<file path="config.mk">
export PLATFORM = asap7
export DESIGN_NAME = imem_loader
export DESIGN_NICKNAME = d
export VERILOG_FILES = /design/src/rtl/imem_loader_pkg.sv /design/src/rtl/imem_loader_uart_rx.sv /design/src/rtl/imem_loader.sv
export SDC_FILE = /design/constraint.sdc
export NUM_CORES = 1
export LEC_CHECK = 0
export BUFFER_PORTS_ARGS = -buffer_cell BUFx2_ASAP7_75t_R
export CAP_MARGIN = 20
export CORE_ASPECT_RATIO = 1.4
export CORE_MARGIN = 1.2
export CORE_UTILIZATION = 60
export CORNER = BC
export DETAILED_ROUTE_END_ITERATION = 12
export PLACE_DENSITY = 0.8
export SLEW_MARGIN = 5
export SYNTH_ARGS = -nofsm -noshare
export SYNTH_HDL_FRONTEND = slang
export SYNTH_SLANG_ARGS = --single-unit
</file>
<file path="constraint.sdc">
# times in ps, capacitances in fF
create_clock -name clk -period 260 [get_ports clk]
set_input_delay 52 -clock clk [delete_from_list [all_inputs] [get_ports clk]]
set_output_delay 52 -clock clk [all_outputs]
set_load 0.5 [all_outputs]
</file>
<file path="src/rtl/imem_loader_pkg.sv">
// Shared definitions for the boot-time instruction-memory loader: FSM encodings
// and the default imem depth used by both the loader and the processor's imem.
package imem_loader_pkg;

    localparam int IMEM_WORDS = 4096;

    typedef enum logic [2:0] {
        LDR_HDR  = 3'd0,
        LDR_DATA = 3'd1,
        LDR_SUM  = 3'd2,
        LDR_DONE = 3'd3,
        LDR_ERR  = 3'd4
    } ldr_state_t;

    typedef enum logic [1:0] {
        RX_IDLE  = 2'd0,
        RX_START = 2'd1,
        RX_DATA  = 2'd2,
        RX_STOP  = 2'd3
    } rx_state_t;

endpackage

</file>
<file path="src/rtl/imem_loader_uart_rx.sv">
// 8N1 UART receiver: 2-flop synchronizer, mid-bit sampler with start-bit glitch
// rejection, one-cycle byte_valid and a combinational frame_err on a low stop bit.
//
// state    | meaning
// RX_IDLE  | waiting for a falling edge on the synchronized line
// RX_START | counting to mid start bit; high there means glitch
// RX_DATA  | sampling 8 data bits LSB first at mid-bit
// RX_STOP  | sampling the stop bit at mid-bit
module uart_rx
    import imem_loader_pkg::*;
#(
    parameter int CLKS_PER_BIT = 434
) (
    input  logic       clk,
    input  logic       rst,
    input  logic       rxd,
    output logic [7:0] rx_byte,
    output logic       byte_valid,
    output logic       frame_err
);

    localparam int CW = $clog2(CLKS_PER_BIT);
    localparam logic [CW-1:0] FULL = CW'(CLKS_PER_BIT - 1);
    localparam logic [CW-1:0] HALF = CW'(CLKS_PER_BIT / 2 - 1);

    rx_state_t     state, state_nxt;
    logic [2:0]    sync;
    logic [CW-1:0] cnt;
    logic [2:0]    bit_idx;
    logic [7:0]    shift;
    logic          line, fall, tick;

    // sync[1] is the synchronized line, sync[2] its previous value for edge detect
    assign line = sync[1];
    assign fall = sync[2] & ~sync[1];
    assign tick = (cnt == '0);

    always_ff @(posedge clk) begin
        if (!rst) begin
            sync <= 3'b111;
        end else begin
            sync <= {sync[1:0], rxd};
        end
    end

    always_ff @(posedge clk) begin
        if (!rst) begin
            state <= RX_IDLE;
        end else begin
            state <= state_nxt;
        end
    end

    always_comb begin
        state_nxt = state;
        case (state)
            RX_IDLE:  if (fall) state_nxt = RX_START;
            RX_START: if (tick) state_nxt = line ? RX_IDLE : RX_DATA;
            RX_DATA:  if (tick && bit_idx == 3'd7) state_nxt = RX_STOP;
            RX_STOP:  if (tick) state_nxt = RX_IDLE;
            default:  state_nxt = RX_IDLE;
        endcase
    end

    always_comb begin
        frame_err = 1'b0;
        if (state == RX_STOP && tick && !line) frame_err = 1'b1;
    end

    always_ff @(posedge clk) begin
        if (!rst) begin
            cnt        <= '0;
            bit_idx    <= '0;
            shift      <= '0;
            rx_byte    <= '0;
            byte_valid <= 1'b0;
        end else begin
            byte_valid <= 1'b0;
            case (state)
                RX_IDLE: begin
                    cnt     <= HALF;
                    bit_idx <= '0;
                end
                RX_START: begin
                    cnt <= tick ? FULL : cnt - CW'(1);
                end
                RX_DATA: begin
                    if (tick) begin
                        shift   <= {line, shift[7:1]};
                        bit_idx <= bit_idx + 3'd1;
                        cnt     <= FULL;
                    end else begin
                        cnt <= cnt - CW'(1);
                    end
                end
                RX_STOP: begin
                    if (tick) begin
                        byte_valid <= line;
                        rx_byte    <= shift;
                    end else begin
                        cnt <= cnt - CW'(1);
                    end
                end
                default: cnt <= HALF;
            endcase
        end
    end

endmodule

</file>
<file path="src/rtl/imem_loader.sv">
// Boot loader: receives a length-prefixed little-endian program image over UART and
// writes it into imem, holding the CPU in reset until done. IMEM_LOADER_CHECKSUM_EN adds a trailing sum check.
//
// state    | meaning
// LDR_HDR  | collecting the 4-byte word count
// LDR_DATA | collecting words and writing them to imem
// LDR_SUM  | collecting and comparing the trailing checksum
// LDR_DONE | image loaded, CPU released
// LDR_ERR  | load failed, CPU held in reset
module imem_loader
    import imem_loader_pkg::*;
#(
    parameter int CLKS_PER_BIT = 434,
    parameter int WORD         = IMEM_WORDS,
    parameter int AW           = $clog2(WORD)
) (
    input  logic          clk,
    input  logic          rst,
    input  logic          rxd,
    output logic [AW-1:0] mem_addr,
    output logic [31:0]   mem_data,
    output logic          mem_we,
    output logic          cpu_rst,
    output logic          busy,
    output logic          done,
    output logic          err
);

`ifdef IMEM_LOADER_CHECKSUM_EN
    localparam ldr_state_t AFTER_DATA = LDR_SUM;
`else
    localparam ldr_state_t AFTER_DATA = LDR_DONE;
`endif

    ldr_state_t    state, state_nxt;
    logic [7:0]    rx_byte;
    logic          byte_valid, frame_err;
    logic [1:0]    k;
    logic [31:0]   len, word;
    logic [31:0]   len_full, word_full;
    logic [AW:0]   remaining;
    logic [AW-1:0] next_addr;
    logic          last_byte, collecting;
`ifdef IMEM_LOADER_CHECKSUM_EN
    logic [31:0]   sum;
`endif

    uart_rx #(.CLKS_PER_BIT(CLKS_PER_BIT)) u_rx (
        .clk        (clk),
        .rst        (rst),
        .rxd        (rxd),
        .rx_byte    (rx_byte),
        .byte_valid (byte_valid),
        .frame_err  (frame_err)
    );

    // Full 32-bit values as they will look once the current (4th) byte is shifted in
    assign len_full   = {rx_byte, len[31:8]};
    assign word_full  = {rx_byte, word[23:0]};
    assign last_byte  = byte_valid && (k == 2'd3);
    assign collecting = (state == LDR_HDR) || (state == LDR_DATA) || (state == LDR_SUM);

    always_ff @(posedge clk) begin
        if (!rst) begin
            state <= LDR_HDR;
        end else begin
            state <= state_nxt;
        end
    end

    always_comb begin
        state_nxt = state;
        case (state)
            LDR_HDR: begin
                if (frame_err) begin
                    state_nxt = LDR_ERR;
                end else if (last_byte) begin
                    if (len_full == '0)               state_nxt = AFTER_DATA;
                    else if (len_full > 32'(WORD))    state_nxt = LDR_ERR;
                    else                              state_nxt = LDR_DATA;
                end
            end
            LDR_DATA: begin
                if (frame_err)                          state_nxt = LDR_ERR;
                else if (mem_we && remaining == '0)     state_nxt = AFTER_DATA;
            end
`ifdef IMEM_LOADER_CHECKSUM_EN
            LDR_SUM: begin
                if (frame_err)      state_nxt = LDR_ERR;
                else if (last_byte) state_nxt = (word_full == sum) ? LDR_DONE : LDR_ERR;
            end
`endif
            default: state_nxt = state;
        endcase
    end

    always_comb begin
        cpu_rst = 1'b1;
        busy    = 1'b0;
        done    = 1'b0;
        err     = 1'b0;
        case (state)
            LDR_HDR:  busy = (k != 2'd0);
            LDR_DATA: busy = 1'b1;
            LDR_SUM:  busy = 1'b1;
            LDR_DONE: begin
                cpu_rst = 1'b0;
                done    = 1'b1;
            end
            LDR_ERR:  err = 1'b1;
            default:  busy = 1'b0;
        endcase
    end

    always_ff @(posedge clk) begin
        if (!rst) begin
            k         <= '0;
            len       <= '0;
            word      <= '0;
            remaining <= '0;
            next_addr <= '0;
            mem_addr  <= '0;
            mem_data  <= '0;
            mem_we    <= 1'b0;
`ifdef IMEM_LOADER_CHECKSUM_EN
            sum       <= '0;
`endif
        end else begin
            mem_we <= 1'b0;
            if (byte_valid && collecting) begin
                k <= k + 2'd1;
                if (state == LDR_HDR) len <= len_full;
                else                  word[{k, 3'b000} +: 8] <= rx_byte;
            end
            if (state == LDR_HDR && last_byte) begin
                remaining <= len_full[AW:0];
            end
            if (state == LDR_DATA && last_byte) begin
                mem_we    <= 1'b1;
                mem_data  <= word_full;
                mem_addr  <= next_addr;
                next_addr <= next_addr + AW'(1);
                remaining <= remaining - (AW+1)'(1);
`ifdef IMEM_LOADER_CHECKSUM_EN
                sum       <= sum + word_full;
`endif
            end
        end
    end

endmodule

</file>
==> impl_results.md, run 1 <==
- Outcome: finished, final reports clean
- Logic pwr share: 0.022
- Pwr dens: 17300 nW/um2
- # fillers: 740
- Largest family of logic cells by synthesized area: simple AND/OR/NAND/NOR gates
- Number of clock sinks: 157
- Post-Layout Cell Count: 913
- Syn Inst Count: 748
- Setup TNS: 0 ps
- Yosys cell types: 33
- Yosys warns: 1
- Postcts setup bufs: 0
- Num CTS Buffers: 17
- Vias in the first global route: 6247
- CTS H-Tree Depth: 4
- First-pass GRT wire length: 2890 um
- Placed insts: 880
- CP arrival: 194 ps
- CTS tree: built
- Cell taking the most area after synthesis: DFFHQNx1
- Fin crit period: 246 ps
- Synth top area cells: DFFHQNx1, OA211x2, NAND2x1
- Mapped cell area: 98.9 um2
- Detailed Place HPWL: 1220 um
- Area added between synthesis and finish: 11.9%
- Clk buf depth: 2
- Synth top cells by count: DFFHQNx1, NAND2x1, OA211x2, INVx1, BUFx2
- CP Class: register to primary output
- Share of cells above drive strength 1: 0.357
- RSZ-0062 raised after global routing: false
- Leakage power: 78.5 nW
- Switching Share: 0.223
- Gr ovfl total: 0
- Reg-to-reg critical path startpoint: state[0]$_SDFFE_PN0P_
- Flops & latches, synth: 157
- CTS resizes: 0
- Syn Area/Cell: 0.132 um2
- Simple-gate area share of the yosys netlist: 0.223
- CORE AREA: 160 um2
- Port bufs: 51
- Final hold vios: 0
- Maximum VDD drop: 11.1 mV
- Register-to-register setup slack: 38 ps
- Async SR Flop Fraction: 0
- DIE AREA: 233 um2
- Worst Path Required: 208 ps
- Post-synthesis compound-gate area fraction: 0.211
- Antenna Cells: 0
- Rows: 55
- Worst Setup SP: state[0]$_SDFFE_PN0P_
- Pin count of the biggest net entering global routing: 49
- Seq/Total Area, Yosys: 0.463
- Critical Path Fanout Max: 8
- Tcrit/Tclk final: 0.945
- CP Capture Type: primary output
- Internal: 1.49 mW
- Adder-cell area share of the yosys netlist: 0
- Placer congestion estimate: 0.562
- Post-synthesis xor/xnor area fraction: 0.0162
- Worst-Margin Slew: 101 ps
- Via density: 7.18
- CTS Root Cell: BUFx4
- Hold crit path type: primary input to register
- Final wirelength: 1740 um
- I/O pin count: 52
- Routed len/inst: 1.91 um
- Worst skew pair latency: 64 ps
- Top FF cell, synth: DFFHQNx1
- Max-cap violations: 0
- Reg2reg end: word[11]$_SDFFE_PN0P_
- Final clock skew: 5.19 ps
- Clock share of power: 0.500
- DRT Pass-1 Iters: 6
- Tot GR Track Use: 0.0930
- DR DRC count: 0
- Nets: 793
- Sequential group share of total power: 0.479
- Final number of max-transition violations: 0
- Antenna-violating nets left: 0
- Max Clk Rate: 4070 MHz
- Startpoint Class: register
- Die height: 17.6 um
- Via count: 6552
- Sw power: 428 uW
- Die W: 13.3 um
- Setup crit end: busy
- Hold buffers post-CTS: 0
- Setup-failing EPs final: 0
- Initial Utilization: 0.617
- Post-Route Utilization: 0.690
- R2r worst-path depth: 5
- Most frequent cell after synthesis: DFFHQNx1
- Initial DRC Count: 223
- Slew headroom: 0.684
- Yosys top cell area share: 0.463
- Post-Syn Nets: 751
- Clock Pin Slew Worst Setup and Hold Paths: 13 ps
==> cell type report <==
| cell class | instances | area [um2] | share of cell area |
|---|---|---|---|
| sequential | 157 | 45.8 | 0.413 |
| multi-input combinational | 431 | 44.6 | 0.403 |
| timing repair buffer | 76 | 6.30 | 0.0569 |
| clock buffer | 22 | 4.83 | 0.0436 |
| inverter | 107 | 4.68 | 0.0423 |
| tap | 110 | 3.21 | 0.0290 |
| clock inverter | 10 | 1.30 | 0.0117 |
==> worst max-delay path, cell delays in order (launching register included) <==
cell,delay [ps]
DFFHQNx1,61
AND2x2,25
AND3x1,20
NOR2x1,9
BUFx2,16
==> cell usage in the layout, fill, tap and decap left out, types with 16 or more instances in the layout <==
master	Yosys	final
DFFHQNx1	157	157
BUFx10	0	16
BUFx3	8	17
OA211x2	119	119
OA21x2	17	17
AND3x1	25	25
AND2x2	24	24
INVx1	107	107
NAND2x1	127	127
BUFx2	45	52
==> worst min path at each step <==
stage	from	end	slack, ps	cells past startpoint
floorplan	u_rx.sync[0]$_SDFF_PN1_	u_rx.sync[1]$_SDFF_PN1_	30	1
global placement	u_rx.sync[0]$_SDFF_PN1_	u_rx.sync[1]$_SDFF_PN1_	31	1
detailed placement	u_rx.sync[0]$_SDFF_PN1_	u_rx.sync[1]$_SDFF_PN1_	31	1
CTS	rxd	u_rx.sync[0]$_SDFF_PN1_	2	2
global route	rxd	u_rx.sync[0]$_SDFF_PN1_	12	3
finish	rxd	u_rx.sync[0]$_SDFF_PN1_	15	3
==> layer usage <==
| metal | routed length, um | track usage |
|---|---|---|
| M2 | 624 | 0.197 |
| M3 | 949 | 0.204 |
| M4 | 126 | 0.0208 |
| M5 | 40 | 0.0281 |
| M6 | 0 | 0 |
| M7 | 0 | 0 |
==> state kept, by name, indices dropped and copies added, names as in the netlist, 2 cells and up <==
register and count:
k 2, len 24, mem_addr 12, mem_data 32, next_addr 12, remaining 13
state 3, u_rx.bit_idx 3, u_rx.cnt 9, u_rx.rx_byte 8, u_rx.shift 8, u_rx.state 2
u_rx.sync 3, word 24
==> power groups by stage <==
| stage | Combinational, mW | Sequential (mW) | Clock (mW) |
|---|---|---|---|
| after global routing | 0.0434 | 0.917 | 0.989 |
| after CTS | 0.0411 | 0.919 | 0.961 |
| after global placement | 0.0404 | 0.948 | 0 |
| after floorplan | 0.0355 | 0.947 | 0 |
| final | 0.0415 | 0.918 | 0.958 |
| after detailed placement | 0.0409 | 0.948 | 0 |
==> logic make-up after synthesis <==
family,Yosys count
AND/OR/NAND/NOR,240
AO/OA/AOI/OAI,181
buffers and inverters,160
flip-flops,157
XOR/XNOR,10
==> stage by stage <==
step	setup slack, ps	hold slack [ps]	total power [mW]	instance area, um2
2_1_floorplan	35.2	30.4	0.982	98.9
3_3_place_gp	42.1	30.8	0.988	105
3_5_place_dp	37.6	31.1	0.989	105
4_1_cts	14.0	2.23	1.92	111
5_1_grt	6.68	12.1	1.95	111
6_report	14.4	15.2	1.92	111
(Power assumes the default switching activity.)
==> run 2: changes to the inputs <==
Settings changed: CORE_MARGIN 1.2 to 3, SYNTH_HIERARCHICAL set to 1, SYNTH_MINIMUM_KEEP_SIZE set to 0.
==> impl_results.md, run 2 <==
- Worst path slowest cell: DFFHQNx1 (unchanged)
- Cell class contributing the biggest share of worst-path delay: flip-flops (unchanged)
- Top FF cell, synth: DFFHQNx1 (unchanged)
- Leakage power: 78.3 nW (was 78.5 nW)
- Largest Register: mem_data (unchanged)
- Switching Share: 0.220 (was 0.223)
- M2 GRT Util: 0.124 (was 0.197)
- Max-cap violations: 0 (unchanged)
- Slew headroom: 0.627 (was 0.684)
- CORE AREA: 165 um2 (was 160 um2)
- Final number of max-transition violations: 0 (unchanged)
- Via density: 7.09 (was 7.18)
- Num CTS Buffers: 17 (unchanged)
- Setup-failing EPs final: 0 (unchanged)
- Clock share of power: 0.480 (was 0.500)
- Final clock skew: 4.01 ps (was 5.19 ps)
- Port bufs: 51 (unchanged)
- CTS Root Cell: BUFx4 (unchanged)
- Hold-critical path depth: 4 (was 3)
- Mapped cell area: 101 um2 (was 98.9 um2)
- Async SR Flop Fraction: 0 (unchanged)
- Die height: 21.4 um (was 17.6 um)
- M3 routed WL: 963 um (was 949 um)
- Startpoint Class: register (unchanged)
- Register-to-register setup slack: 35 ps (was 38 ps)
- Vias in the first global route: 6112 (was 6247)
- Area added between synthesis and finish: 9.85% (was 11.9%)
- Logic pwr share: 0.021 (was 0.022)
- Slack of the critical path: 15.1 ps (was 14.4 ps)
- Final hold vios: 0 (unchanged)
- Antenna Cells: 0 (unchanged)
- Sw power: 406 uW (was 428 uW)
- Nets: 813 (was 793)
- Final wirelength: 1800 um (was 1740 um)
- CTS H-Tree Depth: 4 (unchanged)
- Worst Path Required: 208 ps (about the same)
- CTS tree: built (unchanged)
- Maximum VDD drop: 14.3 mV (was 11.1 mV)
- CP Class: register to primary output (unchanged)
- Placed instance area: 105 um2 (about the same)
- Routed len/inst: 1.93 um (was 1.91 um)
- Synth top cells by count: DFFHQNx1, NAND2x1, OA211x2, INVx1, BUFx2 (unchanged)
- Post-synthesis compound-gate area fraction: 0.208 (was 0.211)
- Via count: 6632 (was 6552)
- Sequential group share of total power: 0.499 (was 0.479)
- Reg2reg end: state[2]$_SDFFE_PN0P_ (was word[11]$_SDFFE_PN0P_)
- Hold slack: 11.3 ps (was 15.2 ps)
- Syn Inst Count: 776 (was 748)
- # fillers: 823 (was 740)
- Antenna-violating nets left: 0 (unchanged)
- Rows: 56 (was 55)
- Tot GR Track Use: 0.0593 (was 0.0930)
- Critical-path cell list: AND4x1, INVx1, OA211x2, BUFx2 (was AND2x2, AND3x1, NOR2x1, BUFx2)
- Syn Area/Cell: 0.130 um2 (was 0.132 um2)
- Internal: 1.44 mW (was 1.49 mW)
- R2r worst-path depth: 8 (was 5)
- Tcrit/Tclk final: 0.942 (was 0.945)
- Adder-cell area share of the yosys netlist: 0 (unchanged)
- Yosys cell types: 33 (unchanged)
- RSZ-0062 raised after global routing: false (unchanged)
- Hold crit path type: primary input to register (unchanged)
- CP Capture Type: primary output (unchanged)
- Largest registers: mem_data x32, len x24, word x24 (unchanged)
- Largest family of logic cells by synthesized area: simple AND/OR/NAND/NOR gates (unchanged)
- Placer congestion estimate: 0.580 (was 0.562)
- Reg-to-reg critical path startpoint: u_rx/cnt[4]$_SDFFE_PN0P_ (was state[0]$_SDFFE_PN0P_)
- M3 Resource Use GR: 0.129 (was 0.204)
- Post-route cell area: 111 um2 (about the same)
- Pwr dens: 16600 nW/um2 (was 17300 nW/um2)
- Post-Syn Nets: 779 (was 751)
- DRT Pass-1 Iters: 4 (was 6)
- Detailed Place HPWL: 1310 um (was 1220 um)
- Largest register FFs: 32 (unchanged)
- Die W: 17.0 um (was 13.3 um)
- Yosys top cell area share: 0.452 (was 0.463)
- Initial DRC Count: 197 (was 223)
- DIE AREA: 363 um2 (was 233 um2)
- Critical Path Fanout Max: 10 (was 8)
- Yosys warns: 33 (was 1)
- Bufs and invs on worst path: 2 (was 1)
- M4 wire len: 129 um (was 126 um)
- Worst-Margin Slew: 119 ps (was 101 ps)
- Setup TNS: 0 ps (unchanged)
- Hold_sp: rxd (unchanged)
- DR DRC count: 0 (unchanged)
- Max Clk Rate: 4080 MHz (was 4070 MHz)
- First-pass GRT wire length: 2870 um (was 2890 um)
- Pin count of the biggest net entering global routing: 45 (was 49)
- I/O pin count: 52 (unchanged)
- CP arrival: 193 ps (was 194 ps)
- M2 wire length: 676 um (was 624 um)
- WHS Endpoint: u_rx/sync[0]$_SDFF_PN1_ (was u_rx.sync[0]$_SDFF_PN1_)
- Post-synthesis xor/xnor area fraction: 0.0144 (was 0.0162)
- Flops & latches, synth: 157 (unchanged)
- Busiest grt layer: M3 (unchanged)
- Most frequent cell after synthesis: DFFHQNx1 (unchanged)
- Most common cell after layout, fill and taps aside: DFFHQNx1 (unchanged)
- Simple-gate area share of the yosys netlist: 0.229 (was 0.223)
- Share of cells above drive strength 1: 0.345 (was 0.357)
- Cell taking the most area after synthesis: DFFHQNx1 (unchanged)
- Pre-CTS setup slack: 32.4 ps (was 37.6 ps)
- Initial Utilization: 0.614 (was 0.617)
- Outcome: finished, final reports clean (unchanged)
- Fin crit period: 245 ps (was 246 ps)
- Clock Pin Slew Worst Setup and Hold Paths: 13 ps (about the same)
- Synth top area cells: DFFHQNx1, OA211x2, NAND2x1 (unchanged)
- Clk buf depth: 2 (unchanged)
- Seq/Total Area, Yosys: 0.452 (was 0.463)
- Worst skew pair latency: 62 ps (was 64 ps)
- Max incr delay on CP: 60 ps (was 61 ps)
- M4 usage: 0.0165 (was 0.0208)
- Number of clock sinks: 157 (unchanged)
- Gr ovfl total: 0 (unchanged)
- Commonest cells after routing, fill and taps aside: DFFHQNx1, NAND2x1, OA211x2, INVx1, BUFx2 (unchanged)
run 2: logic make-up after synthesis:
group | Yosys count
and+or+nand+nor | 252
AOI/OAI and AO/OA | 186
buffers and inverters | 172
DFF | 157
xor gates and xnor gates | 9
run 2: per-stage QoR:
step	util	power [mW]	instances
6_report	0.674	1.84	935
4_1_cts	0.674	1.85	935
5_1_grt	0.674	1.87	935
3_3_place_gp	0.639	0.985	902
3_5_place_dp	0.639	0.986	902
2_1_floorplan	-	0.983	776
run 2: repair_timing:
| item | in CTS | in global routing |
|---|---|---|
| gates resized for setup | 0 | 0 |
| hold buffers | 1 | 0 |
| endpoints found under the hold margin | 1 | 0 |
| setup buffers | 0 | 0 |
run 2: routing by layer:
layer  vias up  part of all wire
M1        2683                 -
M2        3614              0.38
M3         287              0.53
M4          48             0.072
M5           0             0.018
M6           0                 0
M7           -                 0
run 2: worst max-delay path by stage:
| stage | start | end | slack [ps] | depth (start not counted) |
|---|---|---|---|---|
| 4_1_cts | k[1]$_SDFFE_PN0P_ | busy | 14 | 4 |
| 3_3_place_gp | u_rx/cnt[4]$_SDFFE_PN0P_ | state[2]$_SDFFE_PN0P_ | 37 | 8 |
| 6_report | state[0]$_SDFFE_PN0P_ | busy | 15 | 4 |
| 5_1_grt | state[0]$_SDFFE_PN0P_ | busy | 8 | 4 |
| 2_1_floorplan | u_rx/cnt[5]$_SDFFE_PN0P_ | state[2]$_SDFFE_PN0P_ | 18 | 9 |
| 3_5_place_dp | u_rx/cnt[4]$_SDFFE_PN0P_ | state[2]$_SDFFE_PN0P_ | 32 | 8 |
run 2: layout make-up:
class / count / area [um2] / share of cell area
Timing Repair Buffer: 71 / 5.51 / 0.0496
Clock inverter: 9 / 1.27 / 0.0114
Multi-Input combinational cell: 447 / 45.8 / 0.411
Sequential cell: 157 / 45.8 / 0.412
Clock buffer: 23 / 4.53 / 0.0408
Inverter: 116 / 5.07 / 0.0456
Tap cell: 112 / 3.27 / 0.0294
run 2: power groups by stage:
stage / clock network (mW) / registers, mW / logic [mW]
2_1_floorplan: 0 / 0.947 / 0.0363
3_3_place_gp: 0 / 0.948 / 0.0379
3_5_place_dp: 0 / 0.948 / 0.0386
4_1_cts: 0.889 / 0.919 / 0.0390
5_1_grt: 0.916 / 0.918 / 0.0410
6_report: 0.885 / 0.919 / 0.0391
run 2: worst register-to-register path, stage by stage, from the launching register on:
cell and delay, ps:
DFFHQNx1 49, AND5x2 31, AND3x1 20, AND2x2 23
NOR2x1 9, AND5x1 32, AND5x1 33, OA21x2 19
NOR2x1 7
==> run 3: changes to the inputs <==
Settings changed: ABC_AREA set to 1.
==> impl_results.md, run 3 <==
- DIE AREA: 376 um2 (was 363 um2)
- Syn Area/Cell: 0.129 um2 (was 0.130 um2)
- CP Class: register to primary output (unchanged)
- Worst Setup SP: state[1]$_SDFFE_PN0P_ (was state[0]$_SDFFE_PN0P_)
- Routed len/inst: 1.89 um (was 1.93 um)
- Worst skew pair latency: 63 ps (was 62 ps)
- Largest Register: mem_data (unchanged)
- RSZ-0062 raised after global routing: false (unchanged)
- Worst-Margin Slew: 115 ps (was 119 ps)
- Gr ovfl total: 0 (unchanged)
- CTS tree: built (unchanged)
- Slew headroom: 0.640 (was 0.627)
- Largest register FFs: 32 (unchanged)
- Max-cap violations: 0 (unchanged)
- Share of cells above drive strength 1: 0.292 (was 0.345)
- Initial DRC Count: 220 (was 197)
- DRT Pass-1 Iters: 3 (was 4)
- Cell class contributing the biggest share of worst-path delay: flip-flops (unchanged)
- Detailed Place HPWL: 1380 um (was 1310 um)
- Via count: 6789 (was 6632)
- Placed insts: 964 (was 902)
- Die height: 21.8 um (was 21.4 um)
- CTS H-Tree Depth: 4 (unchanged)
- Top FF cell, synth: DFFHQNx1 (unchanged)
- Max incr delay on CP: 51 ps (was 60 ps)
- Synth top cells by count: DFFHQNx1, INVx1, AOI21x1, NAND2x1, OA21x2 (was DFFHQNx1, NAND2x1, OA211x2, INVx1, BUFx2)
- Synth top area cells: DFFHQNx1, AOI21x1, NAND2x1 (was DFFHQNx1, OA211x2, NAND2x1)
- Number of clock sinks: 157 (unchanged)
- Fin crit period: 236 ps (was 245 ps)
- Vias in the first global route: 6629 (was 6112)
- Most frequent cell after synthesis: DFFHQNx1 (unchanged)
- Postcts setup bufs: 0 (unchanged)
- Placer congestion estimate: 0.542 (was 0.580)
- Reg-to-reg critical path startpoint: u_rx/cnt[0]$_SDFFE_PN0P_ (was u_rx/cnt[4]$_SDFFE_PN0P_)
- CORE AREA: 173 um2 (was 165 um2)
- Yosys top cell area share: 0.429 (was 0.452)
- Rows: 57 (was 56)
- Mapped cell area: 107 um2 (was 101 um2)
- Pin count of the biggest net entering global routing: 49 (was 45)
- Clk buf depth: 2 (unchanged)
- CTS resizes: 0 (unchanged)
- Hold crit path type: primary input to register (unchanged)
- Yosys cell types: 37 (was 33)
- Port bufs: 51 (unchanged)
- Antenna-violating nets left: 0 (unchanged)
- Worst Path Required: 208 ps (about the same)
- Setup-failing EPs final: 0 (unchanged)
- Antenna Cells: 0 (unchanged)
- Critical-path cell list: INVx1, AO21x2, AOI21x1, BUFx2 (was AND4x1, INVx1, OA211x2, BUFx2)
- Setup TNS: 0 ps (unchanged)
- Cell taking the most area after synthesis: DFFHQNx1 (unchanged)
- Die W: 17.3 um (was 17.0 um)
- Tcrit/Tclk final: 0.908 (was 0.942)
- Nets: 873 (was 813)
- Hold slack: 15.1 ps (was 11.3 ps)
- Max Clk Rate: 4240 MHz (was 4080 MHz)
- First-pass GRT wire length: 3110 um (was 2870 um)
- Commonest cells after routing, fill and taps aside: DFFHQNx1, INVx1, AOI21x1, NAND2x1, OA21x2 (was DFFHQNx1, NAND2x1, OA211x2, INVx1, BUFx2)
- CP arrival: 184 ps (was 193 ps)
- I/O pin count: 52 (unchanged)
- CP Capture Type: primary output (unchanged)
- Async SR Flop Fraction: 0 (unchanged)
- Final wirelength: 1890 um (was 1800 um)
- Post-Layout Cell Count: 997 (was 935)
- Outcome: finished, final reports clean (unchanged)
- Leakage power: 77.8 nW (was 78.3 nW)
- Startpoint Class: register (unchanged)
- Critical Path Fanout Max: 6 (was 10)
- Yosys warns: 33 (unchanged)
- Flops & latches, synth: 157 (unchanged)
- Num CTS Buffers: 17 (unchanged)
- Final clock skew: 4.20 ps (was 4.01 ps)
- Syn Inst Count: 826 (was 776)
- Post-Route Utilization: 0.689 (was 0.674)
- Tot GR Track Use: 0.0611 (was 0.0593)
- Largest registers: mem_data x32, len x24, word x24 (unchanged)
- Post-layout total power: 2.05 mW (was 1.84 mW)
- Worst path slowest cell: DFFHQNx1 (unchanged)
- Most common cell after layout, fill and taps aside: DFFHQNx1 (unchanged)
- FF+latch area: 45.8 um2 (unchanged)
- Multi-input logic area: 51.5 um2 (was 45.8 um2)
- Seq/Total Area, Yosys: 0.429 (was 0.452)
- Pwr dens: 17200 nW/um2 (was 16600 nW/um2)
- Hold_sp: rxd (unchanged)
- Bufs and invs on worst path: 2 (unchanged)
- Initial Utilization: 0.617 (was 0.614)
- Clock Pin Slew Worst Setup and Hold Paths: 14 ps (was 13 ps)
- Post-Syn Nets: 829 (was 779)
- Hold buffers post-CTS: 1 (unchanged)
- Maximum VDD drop: 15.9 mV (was 14.3 mV)
- Via density: 6.81 (was 7.09)
- # fillers: 835 (was 823)
- Area added between synthesis and finish: 11.7% (was 9.85%)
- DR DRC count: 0 (unchanged)
- CTS Root Cell: BUFx4 (unchanged)
- Final number of max-transition violations: 0 (unchanged)
- Final hold vios: 0 (unchanged)
[run 3: final cells by class]
type                    count  area share
repair buffers             69      0.0467
flip-flops and latches    157       0.384
well taps                 114      0.0279
clock inverters            13      0.0266
multi-input cells         501       0.432
clock buffers              19      0.0356
inverters                 124      0.0469
[run 3: cells by family after synthesis]
family / after synthesis / share of synthesized area
buffers and inverters: 168 / 0.0882
AOI/OAI and AO/OA: 275 / 0.275
and+or+nand+nor: 220 / 0.199
xor gates and xnor gates: 6 / 0.00902
DFF: 157 / 0.429
[run 3: worst paths after layout]
kind                             end  slack (ps)  depth (start not counted)
max reg2reg    state[2]$_SDFFE_PN0P_          35                         12
max                             busy          24                          4
min reg2reg  u_rx/sync[1]$_SDFF_PN1_          34                          1
min          u_rx/sync[0]$_SDFF_PN1_          15                          3
[run 3: power breakdown]
part           switching (mW)  leakage (nW)  internal [mW]
sequential             0.0133          25.8          0.923
clock                   0.452          5.68          0.521
combinational          0.0876          46.3         0.0528
[run 3: tightest hold or removal path: cells and delay by family]
kind,cells,cell delay [ps]
buffers and inverters,2,22
AND/OR/NAND/NOR,1,15
[run 3: metrics by stage]
| step | instance area (um2) | setup WS (ps) |
|---|---|---|
| after global routing | 119 | 16.2 |
| final | 119 | 24.0 |
| after detailed placement | 112 | 32.0 |
| after floorplan | 107 | 19.3 |
| after global placement | 112 | 40.3 |
| after CTS | 119 | 23.1 |
[run 3: routing by layer]
| metal | routed length [um] | global-route usage |
|---|---|---|
| M7 | 0 | 0 |
| M4 | 137 | 0.0200 |
| M3 | 1060 | 0.140 |
| M2 | 653 | 0.119 |
| M6 | 0 | 0 |
| M5 | 35 | 0.0140 |
